[config.mk]
export PLATFORM = ihp-sg13g2
export DESIGN_NAME = control_pipeline
export DESIGN_NICKNAME = d
export VERILOG_FILES = /design/src/rtl/control_pipeline_pkg.sv /design/src/rtl/control_pipeline_forward_unit.sv /design/src/rtl/control_pipeline.sv
export SDC_FILE = /design/constraint.sdc
export NUM_CORES = 1
export LEC_CHECK = 0
export BUFFER_PORTS_ARGS = -buffer_cell sg13g2_buf_2
export CORE_UTILIZATION = 40
export CTS_BUF_LIST = sg13g2_buf_4
export CTS_CLUSTER_DIAMETER = 150
export DETAILED_ROUTE_END_ITERATION = 8
export PLACE_DENSITY_LB_ADDON = 0.12
export SETUP_SLACK_MARGIN = 0.05
export SYNTH_ARGS = -nofsm -noshare
export SYNTH_HDL_FRONTEND = slang
export SYNTH_SLANG_ARGS = --single-unit
[constraint.sdc]
create_clock -name clk -period 2.46 [get_ports clk]
set_input_delay 0.246 -clock clk [delete_from_list [all_inputs] [get_ports clk]]
set_output_delay 0.246 -clock clk [all_outputs]
set_load 0.02 [all_outputs]
[src/rtl/control_pipeline_pkg.sv]
// Shared widths, encodings and per-stage control bundles for the MIPS control pipeline.
package control_pipeline_pkg;

  localparam int unsigned CP_REG_AW  = 5;
  localparam int unsigned CP_ALUOP_W = 2;
  localparam int unsigned FWD_W      = 2;
  localparam int unsigned OPCODE_W   = 6;

  typedef enum logic [FWD_W-1:0] {
    FWD_RF  = 2'b00,
    FWD_WB  = 2'b01,
    FWD_MEM = 2'b10
  } fwd_sel_t;

  localparam logic [CP_ALUOP_W-1:0] ALUOP_ADD   = 2'b00;
  localparam logic [CP_ALUOP_W-1:0] ALUOP_SUB   = 2'b01;
  localparam logic [CP_ALUOP_W-1:0] ALUOP_FUNCT = 2'b10;

  localparam logic [OPCODE_W-1:0] OP_RTYPE = 6'h00;
  localparam logic [OPCODE_W-1:0] OP_LW    = 6'h23;
  localparam logic [OPCODE_W-1:0] OP_SW    = 6'h2b;
  localparam logic [OPCODE_W-1:0] OP_BEQ   = 6'h04;

  // Control bits still needed once an instruction reaches EX.
  typedef struct packed {
    logic reg_dst;
    logic alu_src;
    logic mem_to_reg;
    logic reg_write;
    logic mem_read;
    logic mem_write;
    logic branch;
  } ex_ctrl_t;

  typedef struct packed {
    logic mem_to_reg;
    logic reg_write;
    logic mem_read;
    logic mem_write;
    logic branch;
  } mem_ctrl_t;

  typedef struct packed {
    logic mem_to_reg;
    logic reg_write;
  } wb_ctrl_t;

  function automatic mem_ctrl_t to_mem_ctrl(input ex_ctrl_t c);
    mem_ctrl_t m;
    m.mem_to_reg = c.mem_to_reg;
    m.reg_write  = c.reg_write;
    m.mem_read   = c.mem_read;
    m.mem_write  = c.mem_write;
    m.branch     = c.branch;
    return m;
  endfunction

  function automatic wb_ctrl_t to_wb_ctrl(input mem_ctrl_t c);
    wb_ctrl_t w;
    w.mem_to_reg = c.mem_to_reg;
    w.reg_write  = c.reg_write;
    return w;
  endfunction

endpackage

[src/rtl/control_pipeline_forward_unit.sv]
// EX-stage operand forwarding selects; EX/MEM result takes priority over MEM/WB.
module forward_unit
  import control_pipeline_pkg::*;
#(
  parameter int unsigned REG_AW = CP_REG_AW
) (
  input  logic [REG_AW-1:0] i_ex_rs,
  input  logic [REG_AW-1:0] i_ex_rt,
  input  logic              i_mem_reg_write,
  input  logic [REG_AW-1:0] i_mem_write_reg,
  input  logic              i_wb_reg_write,
  input  logic [REG_AW-1:0] i_wb_write_reg,
  output logic [FWD_W-1:0]  o_forward_a_c,
  output logic [FWD_W-1:0]  o_forward_b_c
);

  logic w_mem_src_ok;
  logic w_wb_src_ok;

  // $0 is hard-wired zero, so a write to it is never a forwarding source.
  assign w_mem_src_ok = i_mem_reg_write && (i_mem_write_reg != '0);
  assign w_wb_src_ok  = i_wb_reg_write  && (i_wb_write_reg  != '0);

  always_comb begin
    o_forward_a_c = FWD_RF;
    if (w_mem_src_ok && (i_mem_write_reg == i_ex_rs)) begin
      o_forward_a_c = FWD_MEM;
    end else if (w_wb_src_ok && (i_wb_write_reg == i_ex_rs)) begin
      o_forward_a_c = FWD_WB;
    end
  end

  always_comb begin
    o_forward_b_c = FWD_RF;
    if (w_mem_src_ok && (i_mem_write_reg == i_ex_rt)) begin
      o_forward_b_c = FWD_MEM;
    end else if (w_wb_src_ok && (i_wb_write_reg == i_ex_rt)) begin
      o_forward_b_c = FWD_WB;
    end
  end

endmodule

[src/rtl/control_pipeline.sv]
// Control path of a 5-stage MIPS pipeline: ID/EX, EX/MEM, MEM/WB control registers,
// load-use stall, MEM-stage branch flush and EX forwarding selects.
module control_pipeline
  import control_pipeline_pkg::*;
#(
  parameter int unsigned REG_AW  = CP_REG_AW,
  parameter int unsigned ALUOP_W = CP_ALUOP_W
) (
  input  logic               clk,
  input  logic               rst_n,
  input  logic               RegDst_in,
  input  logic               ALUSrc_in,
  input  logic               MemToReg_in,
  input  logic               RegWrite_in,
  input  logic               MemRead_in,
  input  logic               MemWrite_in,
  input  logic               Branch_in,
  input  logic [ALUOP_W-1:0] ALUOp_in,
  input  logic [REG_AW-1:0]  id_rs_in,
  input  logic [REG_AW-1:0]  id_rt_in,
  input  logic [REG_AW-1:0]  id_rd_in,
  input  logic               alu_zero_in,
  output logic               pc_write_out,
  output logic               ifid_write_out,
  output logic               ifid_flush_out,
  output logic               pcsrc_out,
  output logic               ex_RegDst_out,
  output logic               ex_ALUSrc_out,
  output logic [ALUOP_W-1:0] ex_ALUOp_out,
  output logic [1:0]         forward_a_out,
  output logic [1:0]         forward_b_out,
  output logic               mem_MemRead_out,
  output logic               mem_MemWrite_out,
  output logic               mem_Branch_out,
  output logic               wb_RegWrite_out,
  output logic               wb_MemToReg_out,
  output logic [REG_AW-1:0]  wb_write_reg_out
);

  ex_ctrl_t           w_id_ctrl;
  ex_ctrl_t           r_ex_ctrl;
  logic [ALUOP_W-1:0] r_ex_alu_op;
  logic [REG_AW-1:0]  r_ex_rs;
  logic [REG_AW-1:0]  r_ex_rt;
  logic [REG_AW-1:0]  r_ex_rd;
  logic [REG_AW-1:0]  w_ex_write_reg;

  mem_ctrl_t          r_mem_ctrl;
  logic [REG_AW-1:0]  r_mem_write_reg;

  wb_ctrl_t           r_wb_ctrl;
  logic [REG_AW-1:0]  r_wb_write_reg;

  logic               w_load_use;
  logic               w_pcsrc;
  logic               w_idex_bubble;
  logic [FWD_W-1:0]   w_forward_a;
  logic [FWD_W-1:0]   w_forward_b;

  assign w_id_ctrl.reg_dst    = RegDst_in;
  assign w_id_ctrl.alu_src    = ALUSrc_in;
  assign w_id_ctrl.mem_to_reg = MemToReg_in;
  assign w_id_ctrl.reg_write  = RegWrite_in;
  assign w_id_ctrl.mem_read   = MemRead_in;
  assign w_id_ctrl.mem_write  = MemWrite_in;
  assign w_id_ctrl.branch     = Branch_in;

  assign w_ex_write_reg = r_ex_ctrl.reg_dst ? r_ex_rd : r_ex_rt;

  // A load in EX whose destination feeds the instruction in ID must wait one cycle.
  assign w_load_use = r_ex_ctrl.mem_read && (r_ex_rt != '0) &&
                      ((r_ex_rt == id_rs_in) || (r_ex_rt == id_rt_in));

  assign w_pcsrc       = r_mem_ctrl.branch && alu_zero_in;
  assign w_idex_bubble = w_load_use || w_pcsrc;

  // A taken branch squashes the stalled instruction anyway, so it overrides the stall.
  assign pc_write_out   = !(w_load_use && !w_pcsrc);
  assign ifid_write_out = !(w_load_use && !w_pcsrc);
  assign ifid_flush_out = w_pcsrc;
  assign pcsrc_out      = w_pcsrc;

  // Register fields advance even through a bubble; only control bits are cleared.
  always_ff @(posedge clk or negedge rst_n) begin
    if (!rst_n) begin
      r_ex_ctrl       <= '0;
      r_ex_alu_op     <= '0;
      r_ex_rs         <= '0;
      r_ex_rt         <= '0;
      r_ex_rd         <= '0;
      r_mem_ctrl      <= '0;
      r_mem_write_reg <= '0;
      r_wb_ctrl       <= '0;
      r_wb_write_reg  <= '0;
    end else begin
      r_ex_ctrl       <= w_idex_bubble ? ex_ctrl_t'('0) : w_id_ctrl;
      r_ex_alu_op     <= w_idex_bubble ? ALUOP_W'(0) : ALUOp_in;
      r_ex_rs         <= id_rs_in;
      r_ex_rt         <= id_rt_in;
      r_ex_rd         <= id_rd_in;
      r_mem_ctrl      <= w_pcsrc ? mem_ctrl_t'('0) : to_mem_ctrl(r_ex_ctrl);
      r_mem_write_reg <= w_ex_write_reg;
      r_wb_ctrl       <= to_wb_ctrl(r_mem_ctrl);
      r_wb_write_reg  <= r_mem_write_reg;
    end
  end

  forward_unit #(
    .REG_AW (REG_AW)
  ) u_forward_unit (
    .i_ex_rs         (r_ex_rs),
    .i_ex_rt         (r_ex_rt),
    .i_mem_reg_write (r_mem_ctrl.reg_write),
    .i_mem_write_reg (r_mem_write_reg),
    .i_wb_reg_write  (r_wb_ctrl.reg_write),
    .i_wb_write_reg  (r_wb_write_reg),
    .o_forward_a_c   (w_forward_a),
    .o_forward_b_c   (w_forward_b)
  );

  assign forward_a_out    = w_forward_a;
  assign forward_b_out    = w_forward_b;

  assign ex_RegDst_out    = r_ex_ctrl.reg_dst;
  assign ex_ALUSrc_out    = r_ex_ctrl.alu_src;
  assign ex_ALUOp_out     = r_ex_alu_op;
  assign mem_MemRead_out  = r_mem_ctrl.mem_read;
  assign mem_MemWrite_out = r_mem_ctrl.mem_write;
  assign mem_Branch_out   = r_mem_ctrl.branch;
  assign wb_RegWrite_out  = r_wb_ctrl.reg_write;
  assign wb_MemToReg_out  = r_wb_ctrl.mem_to_reg;
  assign wb_write_reg_out = r_wb_write_reg;

endmodule
==> results of run 1 <==
[metal layers]
layer / vias to the layer above / GRT usage
Metal5: - / 0
Metal2: 454 / 0.124
Metal4: 0 / 0
Metal3: 0 / 0.0806
Metal1: 573 / -
[worst max-delay path, cell delays in order, from the launching register on]
cell and delay (ns):
dfrbpq_1 0.22, or4_1 0.22, o21ai_1 0.13, nor4_1 0.10
nor4_1 0.20, buf_2 0.15
[cells by family (layout without fill, tap and decap cells)]
logic type	after synthesis	in the layout	share of synthesized area
compound gates	5	5	0.0157
xor+xnor	30	30	0.145
flops	41	41	0.671
simple gates	31	31	0.102
buf+inv	14	82	0.0358
mux	5	5	0.0303
[cell type report]
| type | instances | share of cell area |
|---|---|---|
| clock inverter | 7 | 0.0106 |
| multi-input combinational | 71 | 0.244 |
| clock buffer | 9 | 0.0363 |
| sequential | 41 | 0.557 |
| timing repair buffer | 56 | 0.137 |
| inverter | 10 | 0.0151 |
[final timing paths]
path	from	end	slack, ns	cells after the start
setup / recovery	r_mem_write_reg[1]	forward_b_out[0]	0.97	5
setup reg to reg	r_ex_rt[2]	ex_ALUOp_out[1]	1.30	6
hold / removal	id_rd_in[1]	r_ex_rd[1]	0.11	1
min in group asynchronous	rst_n	ex_ALUOp_out[0]	0.22	1
hold reg to reg	r_mem_ctrl[4]	wb_MemToReg_out	0.20	0
max in group asynchronous	rst_n	r_ex_rs[4]	1.59	4
[power groups by stage]
stage / registers (mW) / clock network, mW / logic (mW)
3_3_place_gp: 0.973 / 0 / 0.114
4_1_cts: 0.965 / 0.297 / 0.116
2_1_floorplan: 0.979 / 0 / 0.0555
6_report: 0.965 / 0.289 / 0.113
3_5_place_dp: 0.975 / 0 / 0.115
5_1_grt: 0.969 / 0.324 / 0.126
[layout by cell type (no fill, tap or decap), drive strengths merged]
master  netlist  final
buf           4     65
dfrbpq       41     41
xor2         24     24
inv          10     17
nor2         11     11
xnor2         6      6
mux2          5      5
and2          5      5
or4           5      5
o21ai         4      4
nor4          4      4
nand3         2      2
nor3          2      2
a22oi         1      1
or3           1      1
nand2         1      1
[stage by stage]
step	hold WS, ns	cells	util
6_report	0.108	194	0.504
5_1_grt	0.0823	194	0.504
4_1_cts	0.0993	194	0.504
3_5_place_dp	0.190	178	0.481
3_3_place_gp	0.186	178	0.481
2_1_floorplan	0.184	126	-
==> impl_metrics.json, run 1 <==
{
  "synth.distinct_cells": 19,
  "synth_commonest_cells": "dfrbpq_1 (41), xor2_1 (24), nor2_1 (11)",
  "place_area_um2": 3430,
  "cts_tree": "built",
  "period_share": 0.604,
  "drive_gt1_frac": 0.299,
  "vias": 1027,
  "cts_buffers": 9,
  "fin_tns_setup_ns": 0,
  "core-area_um2": 7150,
  "grt_overflow": 0,
  "critPathMaxFanout": 4,
  "finalSetupViolCount": 0,
  "fin_nets": 216,
  "grt_setup_unrepaired": "no",
  "end_kind": "output port",
  "grt_max_degree": 9,
  "synth_ff_type": "dfrbpq_1",
  "syn_inst": 126,
  "wl_per_cell_um": 25.4,
  "synth.area.top_cells": "dfrbpq_1 (67%), xor2_1 (12%), mux2_1 (3.0%), xnor2_1 (2.9%), nor2_1 (2.7%)",
  "crit_required_ns": 2.21,
  "fin_skew_ns": 0.00347,
  "synth.most_common_cell": "dfrbpq_1",
  "drv_fanout": 0,
  "start_kind": "flip-flop",
  "fin_crit_ns": 1.49,
  "synth_top_area_frac": 0.671,
  "p_total_mw": 1.37,
  "wl_metal2_um": 2760,
  "metal4WireLength_um": 0,
  "switching_share": 0.166,
  "clk_pin_slew_ns": 0.04,
  "cts_resized": 0,
  "hpwlAfterDp_um": 4000,
  "hold_viol_final": 0,
  "antenna_found_initial": 0,
  "drv_cap": 0,
  "tightest_slew_ns": 0.224,
  "p_leak_nw": 240,
  "syn_area_um2": 2990,
  "wl_um": 4940,
  "grt_pass1_wl_um": 7740,
  "io_buffers": 48,
  "outcome": "completed",
  "rows": 22,
  "max_freq_ghz": 0.673,
  "htreeDepth": 3,
  "multi_input_area_um2": 878,
  "ant_nets": 0,
  "clk_latency_ns": 0.22,
  "gr-usage-all-layers": 0.0500,
  "hold_buffers": 0,
  "path_class": "flip-flop to output port",
  "intPower_mw": 1.14,
  "avgViaCountPerCell": 5.29,
  "place_ws_ns": 1.22,
  "p_per_area_nw_per_um2": 379,
  "ir_drop_v": 0.00192,
  "finish.instance_area_um2": 3600,
  "power_frac_clock": 0.211,
  "grt_pass1_vias": 1163,
  "arrival_ns": 1.24,
  "yosys.area.top_type": "dfrbpq_1",
  "cts_sinks": 41,
  "insertedDiodeCount": 0,
  "max_slew_margin": 0.911,
  "maxSlewViolCount": 0,
  "hold_path.class": "primary input to flip-flop",
  "comb_power_share": 0.083,
  "tap_cells": 0,
  "gp_congestion": 0.495,
  "seq_power_share": 0.706,
  "dieHeight_um": 122,
  "die_area_um2": 14800,
  "dr.pass1.iters": 2,
  "die_w_um": 122,
  "topRoutingLayerUsed": "Metal3",
  "drc_errors": 0,
  "setup_ws_ns": 0.975,
  "avgSynthCellArea_um2": 23.8,
  "ys_seq_elements": 41,
  "fillers": 416,
  "drt-initial-drc-count": 34,
  "register_area_um2": 2010,
  "syn-num-nets": 153,
  "cts-root-buf": "buf_4",
  "start_util": 0.419,
  "wl_metal3_um": 2180,
  "yosys_warnings": 1,
  "top_level_ports": 49,
  "cts_setup_buffers": 0,
  "yosysSeqAreaShare": 0.671,
  "net-switching-power_uw": 227,
  "clk_path_buf_depth": 2,
  "syn_to_final_growth_pct": 20.4
}
(Power assumes the default switching activity.)
==> run 2, diff against run 1 <==
==> constraint.sdc (replaced) <==
create_clock -name clk -period 1.35 [get_ports clk]
set_input_delay 0.135 -clock clk [delete_from_list [all_inputs] [get_ports clk]]
set_output_delay 0.135 -clock clk [all_outputs]
set_load 0.02 [all_outputs]
==> run 2 against run 1 <==
Against the previous run: worst hold slack worse by 0.059 ns; clock power up 87%; critical path depth unchanged; largest power group unchanged; total power up 87%; non-clock buffer count up 23; final cell count up 12%; worst setup slack worse by 0.90 ns; clock skew up 0.0042 ns; core utilization up 5.7 points; global-route usage up 0.13 points.
==> impl_metrics.json, run 2 (synthesized netlist as in run 1, its figures left out) <==
{
  "outcome": "completed",
  "startpoint": "wb_write_reg_out[3]",
  "fin_cells": 217,
  "drc_errors": 0,
  "drt-initial-drc-count": 64,
  "fin_crit_ns": 1.28,
  "place_inst": 179,
  "r2r_cells": 6,
  "maxSlewViolCount": 0,
  "endpoint": "forward_b_out[0]",
  "top_level_ports": 49,
  "cts_sinks": 41,
  "slowest_stage": "or4_1",
  "drv_cap": 0,
  "final_common_cell": "buf_2",
  "cts_tree": "built",
  "syn_to_final_growth_pct": 34.0,
  "tap_cells": 0,
  "p_per_area_nw_per_um2": 638,
  "hpwlAfterDp_um": 4000,
  "p_total_mw": 2.56,
  "antenna_found_initial": 0,
  "most-common-layout-cells": "buf_2 (50), dfrbpq_1 (27), xor2_1 (24)",
  "fin_tns_setup_ns": 0,
  "crit_required_ns": 1.22,
  "avgViaCountPerCell": 5.02,
  "ir_drop_v": 0.00586,
  "ant_nets": 0,
  "critPathMaxStageDelay_ns": 0.24,
  "grt_max_degree": 9,
  "r2r_end": "ex_RegDst_out",
  "wl_um": 5320,
  "start_kind": "flip-flop",
  "io_buffers": 48,
  "wl_per_cell_um": 24.5,
  "clk_latency_ns": 0.23,
  "grt_setup_unrepaired": "yes",
  "p_leak_nw": 221,
  "r2r-start": "r_ex_rt[0]",
  "max_slew_margin": 0.907,
  "grt_pass1_wl_um": 7920,
  "insertedDiodeCount": 0,
  "rows": 22,
  "period_share": 0.945,
  "max_freq_ghz": 0.784,
  "end_kind": "output port",
  "start_util": 0.419,
  "cts-root-buf": "buf_4",
  "dr.pass1.iters": 4,
  "path_common_cell": "or4_1",
  "drive_gt1_frac": 0.369,
  "hold_path.class": "primary input to flip-flop",
  "r2r_slack_ns": 0.37,
  "critPathMaxFanout": 4,
  "cts_buffers": 9,
  "arrival_ns": 1.14,
  "clk_pin_slew_ns": 0.04,
  "tightest_slew_ns": 0.233,
  "die_area_um2": 14800,
  "core-area_um2": 7150,
  "fillers": 397,
  "htreeDepth": 3,
  "place_ws_ns": 0.249,
  "finalSetupViolCount": 0,
  "gp_congestion": 0.495,
  "die_w_um": 122,
  "path_class": "flip-flop to output port",
  "grt_pass1_vias": 1218,
  "fin_nets": 239,
  "fin_skew_ns": 0.00770,
  "hold_viol_final": 0,
  "fin_util": 0.561,
  "crit_chain": "or4_1, o21ai_1, or4_1, nor4_2, buf_2",
  "dieHeight_um": 122,
  "drv_fanout": 0,
  "clk_path_buf_depth": 2,
  "gr-usage-all-layers": 0.0513,
  "setup_ws_ns": 0.0742,
  "vias": 1089,
  "grt_overflow": 0
}
==> run 2: power breakdown <==
group          internal [mW]  switching [mW]
combinational          0.139           0.114
sequential              1.72          0.0457
clock                  0.260           0.279
==> run 2: timing repair <==
item	in CTS	in global routing
hold endpoints to repair	8	7
hold buffers	8	7
setup buffers	4	3
endpoints found under the setup margin	2	6
gates resized for setup	10	13
pin swaps	6	5
==> run 2: metal layers <==
metal   global-route usage  wire length (um)
Metal2               0.132              3150
Metal3              0.0796              2170
Metal4                   0                 2
Metal5                   0                 0
==> run 2: per-stage QoR <==
step                      hold slack [ns]  instance area [um2]
after floorplan                     0.167                 2990
after global placement              0.186                 3440
after detailed placement            0.188                 3440
after CTS                        0.000194                 3820
after global routing               0.0350                 4010
final                              0.0495                 4010
==> run 2: area by class of cell <==
cell class	instances	area, um2	share of cell area
Clock inverter	7	38.1	0.00950
Timing Repair Buffer	79	833	0.208
Sequential cell	41	2030	0.507
Inverter	10	54.4	0.0136
Multi-Input combinational cell	71	922	0.230
Clock buffer	9	131	0.0326
==> run 2: worst max-delay path: cells and delay by family, from the launching register on <==
| kind | cells | cell delay [ns] |
|---|---|---|
| AOI/OAI and AO/OA | 1 | 0.08 |
| buffers and inverters | 1 | 0.13 |
| DFF | 1 | 0.21 |
| and+or+nand+nor | 3 | 0.50 |
==> run 2: worst min path at each step <==
stage | cells after the start | slack (ns) | end | startpoint
global route | 3 | 0.03 | ex_ALUOp_out[1] | ALUOp_in[1]
finish | 3 | 0.05 | ex_ALUOp_out[0] | ALUOp_in[0]
global placement | 0 | 0.19 | wb_MemToReg_out | r_mem_ctrl[4]
floorplan | 0 | 0.17 | r_ex_rd[0] | id_rd_in[0]
CTS | 1 | 0.0002 | r_ex_rt[1] | id_rt_in[1]
detailed placement | 0 | 0.19 | wb_MemToReg_out | r_mem_ctrl[4]
==> run 3, diff against run 2 <==
==> constraint.sdc (replaced) <==
create_clock -name clk -period 1.35 [get_ports clk]
set_input_delay 0.135 -clock clk [delete_from_list [all_inputs] [get_ports clk]]
set_output_delay 0.135 -clock clk [all_outputs]
set_load 0.005 [all_outputs]
==> run 3 against run 2 <==
Against the previous run: die area unchanged; critical path type unchanged; via count is 1.0% higher; wire length increased by 0.38%; global-route usage up 0.11 points; worst hold slack better by 0.0039 ns; final cell count up 0.92%; largest cell class unchanged; sequential power is essentially flat; cell area decreased by 0.50%; clock-buffer cell count unchanged; combinational power fell by 9.1%; worst setup slack better by 0.041 ns; fmax is 3.4% higher.
==> impl_metrics.json, run 3 (synthesized netlist as in run 1, its figures left out) <==
{
  "outcome": "completed",
  "comb_power_share": 0.091,
  "die_area_um2": 14800,
  "clk_path_buf_depth": 2,
  "wl_metal3_um": 2260,
  "fin_skew_ns": 0.00647,
  "final_common_cell": "buf_2",
  "cts_buffers": 9,
  "metal4WireLength_um": 42,
  "die_w_um": 122,
  "start_util": 0.419,
  "cts-root-buf": "buf_4",
  "tap_cells": 0,
  "gr-usage-all-layers": 0.0524,
  "endpoint": "forward_b_out[0]",
  "path_common_cell": "nor4_2",
  "ir_drop_v": 0.00428,
  "syn_to_final_growth_pct": 33.3,
  "antenna_found_initial": 0,
  "p_leak_nw": 219,
  "drv_cap": 0,
  "r2r_end": "ex_RegDst_out",
  "p_per_area_nw_per_um2": 634,
  "r2r-start": "r_ex_rt[0]",
  "max_slew_margin": 0.904,
  "dr.pass1.iters": 3,
  "setup_ws_ns": 0.116,
  "hpwlAfterDp_um": 3920,
  "r2r_slack_ns": 0.32,
  "vias": 1100,
  "dieHeight_um": 122,
  "ant_nets": 0,
  "r2r_cells": 7,
  "cts_tree": "built",
  "start_kind": "flip-flop",
  "drive_gt1_frac": 0.352,
  "hold_viol_final": 0,
  "tightest_slew_ns": 0.240,
  "io_buffers": 48,
  "wl_per_cell_um": 24.4,
  "grt_pass1_vias": 1177,
  "clk_latency_ns": 0.22,
  "seq_power_share": 0.698,
  "insertedDiodeCount": 0,
  "grt_overflow": 0,
  "drv_fanout": 0,
  "core-area_um2": 7150,
  "fin_nets": 241,
  "grt_setup_unrepaired": "yes",
  "intPower_mw": 2.12,
  "rows": 22,
  "worstHoldStart": "RegWrite_in",
  "most-common-layout-cells": "buf_2 (50), dfrbpq_1 (28), xor2_1 (24)",
  "p_total_mw": 2.53,
  "arrival_ns": 1.10,
  "startpoint": "r_mem_write_reg[2]",
  "crit_required_ns": 1.22,
  "place_ws_ns": 0.248,
  "fin_tns_setup_ns": 0,
  "fin_crit_ns": 1.23,
  "grt_max_degree": 9,
  "clk_pin_slew_ns": 0.05,
  "cts_sinks": 41,
  "slowest_stage": "dfrbpq_2",
  "fin_util": 0.559,
  "critPathMaxFanout": 4,
  "top_level_ports": 49,
  "maxSlewViolCount": 0,
  "switching_share": 0.163,
  "wl_metal2_um": 3030,
  "power_frac_clock": 0.211,
  "finalSetupViolCount": 0,
  "path_class": "flip-flop to output port",
  "htreeDepth": 3,
  "wl_um": 5340,
  "end_kind": "output port",
  "avgViaCountPerCell": 5.02,
  "net-switching-power_uw": 412,
  "gp_congestion": 0.494,
  "grt_pass1_wl_um": 8080,
  "drc_errors": 0,
  "crit_chain": "or4_1, o21ai_1, buf_1, nor4_2, nor4_2, buf_2",
  "max_freq_ghz": 0.810,
  "critPathMaxStageDelay_ns": 0.20,
  "period_share": 0.914,
  "hold_path.class": "primary input to flip-flop",
  "drt-initial-drc-count": 57
}
==> run 3: layout make-up <==
| cell class | instances | area, um2 |
|---|---|---|
| clock buffer | 9 | 131 |
| clock inverter | 7 | 38.1 |
| fill | 404 | 3150 |
| inverter | 10 | 54.4 |
| multi-input combinational | 71 | 922 |
| sequential | 41 | 2030 |
| timing repair buffer | 81 | 815 |
==> run 3: repair_timing <==
action                                 CTS  global route
setup buffers                            1             8
hold buffers                             6             9
pin swaps                                3             6
cloned                                   0             0
endpoints found under the hold margin    6             9
setup endpoints to repair                2             5
resized for setup                        7            12
==> run 3: per-layer routing <==
| metal | vias to the layer above | part of all wire | global-route usage |
|---|---|---|---|
| Metal3 | 10 | 0.42 | 0.0821 |
| Metal1 | 625 | - | - |
| Metal2 | 465 | 0.57 | 0.133 |
| Metal5 | - | 0 | 0 |
| Metal4 | 0 | 0.0079 | 0 |
==> run 3: power by group through the flow <==
stage | combinational, mW | sequential (mW) | clock, mW
6_report | 0.230 | 1.77 | 0.534
5_1_grt | 0.255 | 1.77 | 0.605
4_1_cts | 0.204 | 1.76 | 0.551
3_5_place_dp | 0.188 | 1.78 | 0
3_3_place_gp | 0.186 | 1.78 | 0
2_1_floorplan | 0.0973 | 1.76 | 0
==> run 3: worst min-delay path by stage <==
stage	to	cells after the start
after global routing	r_ex_ctrl[3]	3
after global placement	wb_MemToReg_out	0
final	r_ex_ctrl[3]	3
after detailed placement	wb_MemToReg_out	0
after CTS	r_ex_rs[4]	1
after floorplan	r_ex_rd[0]	0
==> run 3: stage by stage <==
step                hold slack (ns)  cell area (um2)  cells
floorplan                     0.167             2990    126
global placement              0.188             3440    179
detailed placement            0.193             3440    179
CTS                        0.000638             3760    202
global route                 0.0322             3990    219
finish                       0.0534             3990    219
==> run 3: critical path, delay by kind of cell (launching register included) <==
family | cells | cell delay [ns]
simple gates | 3 | 0.35
buf+inv | 2 | 0.22
flops | 1 | 0.20
compound gates | 1 | 0.11
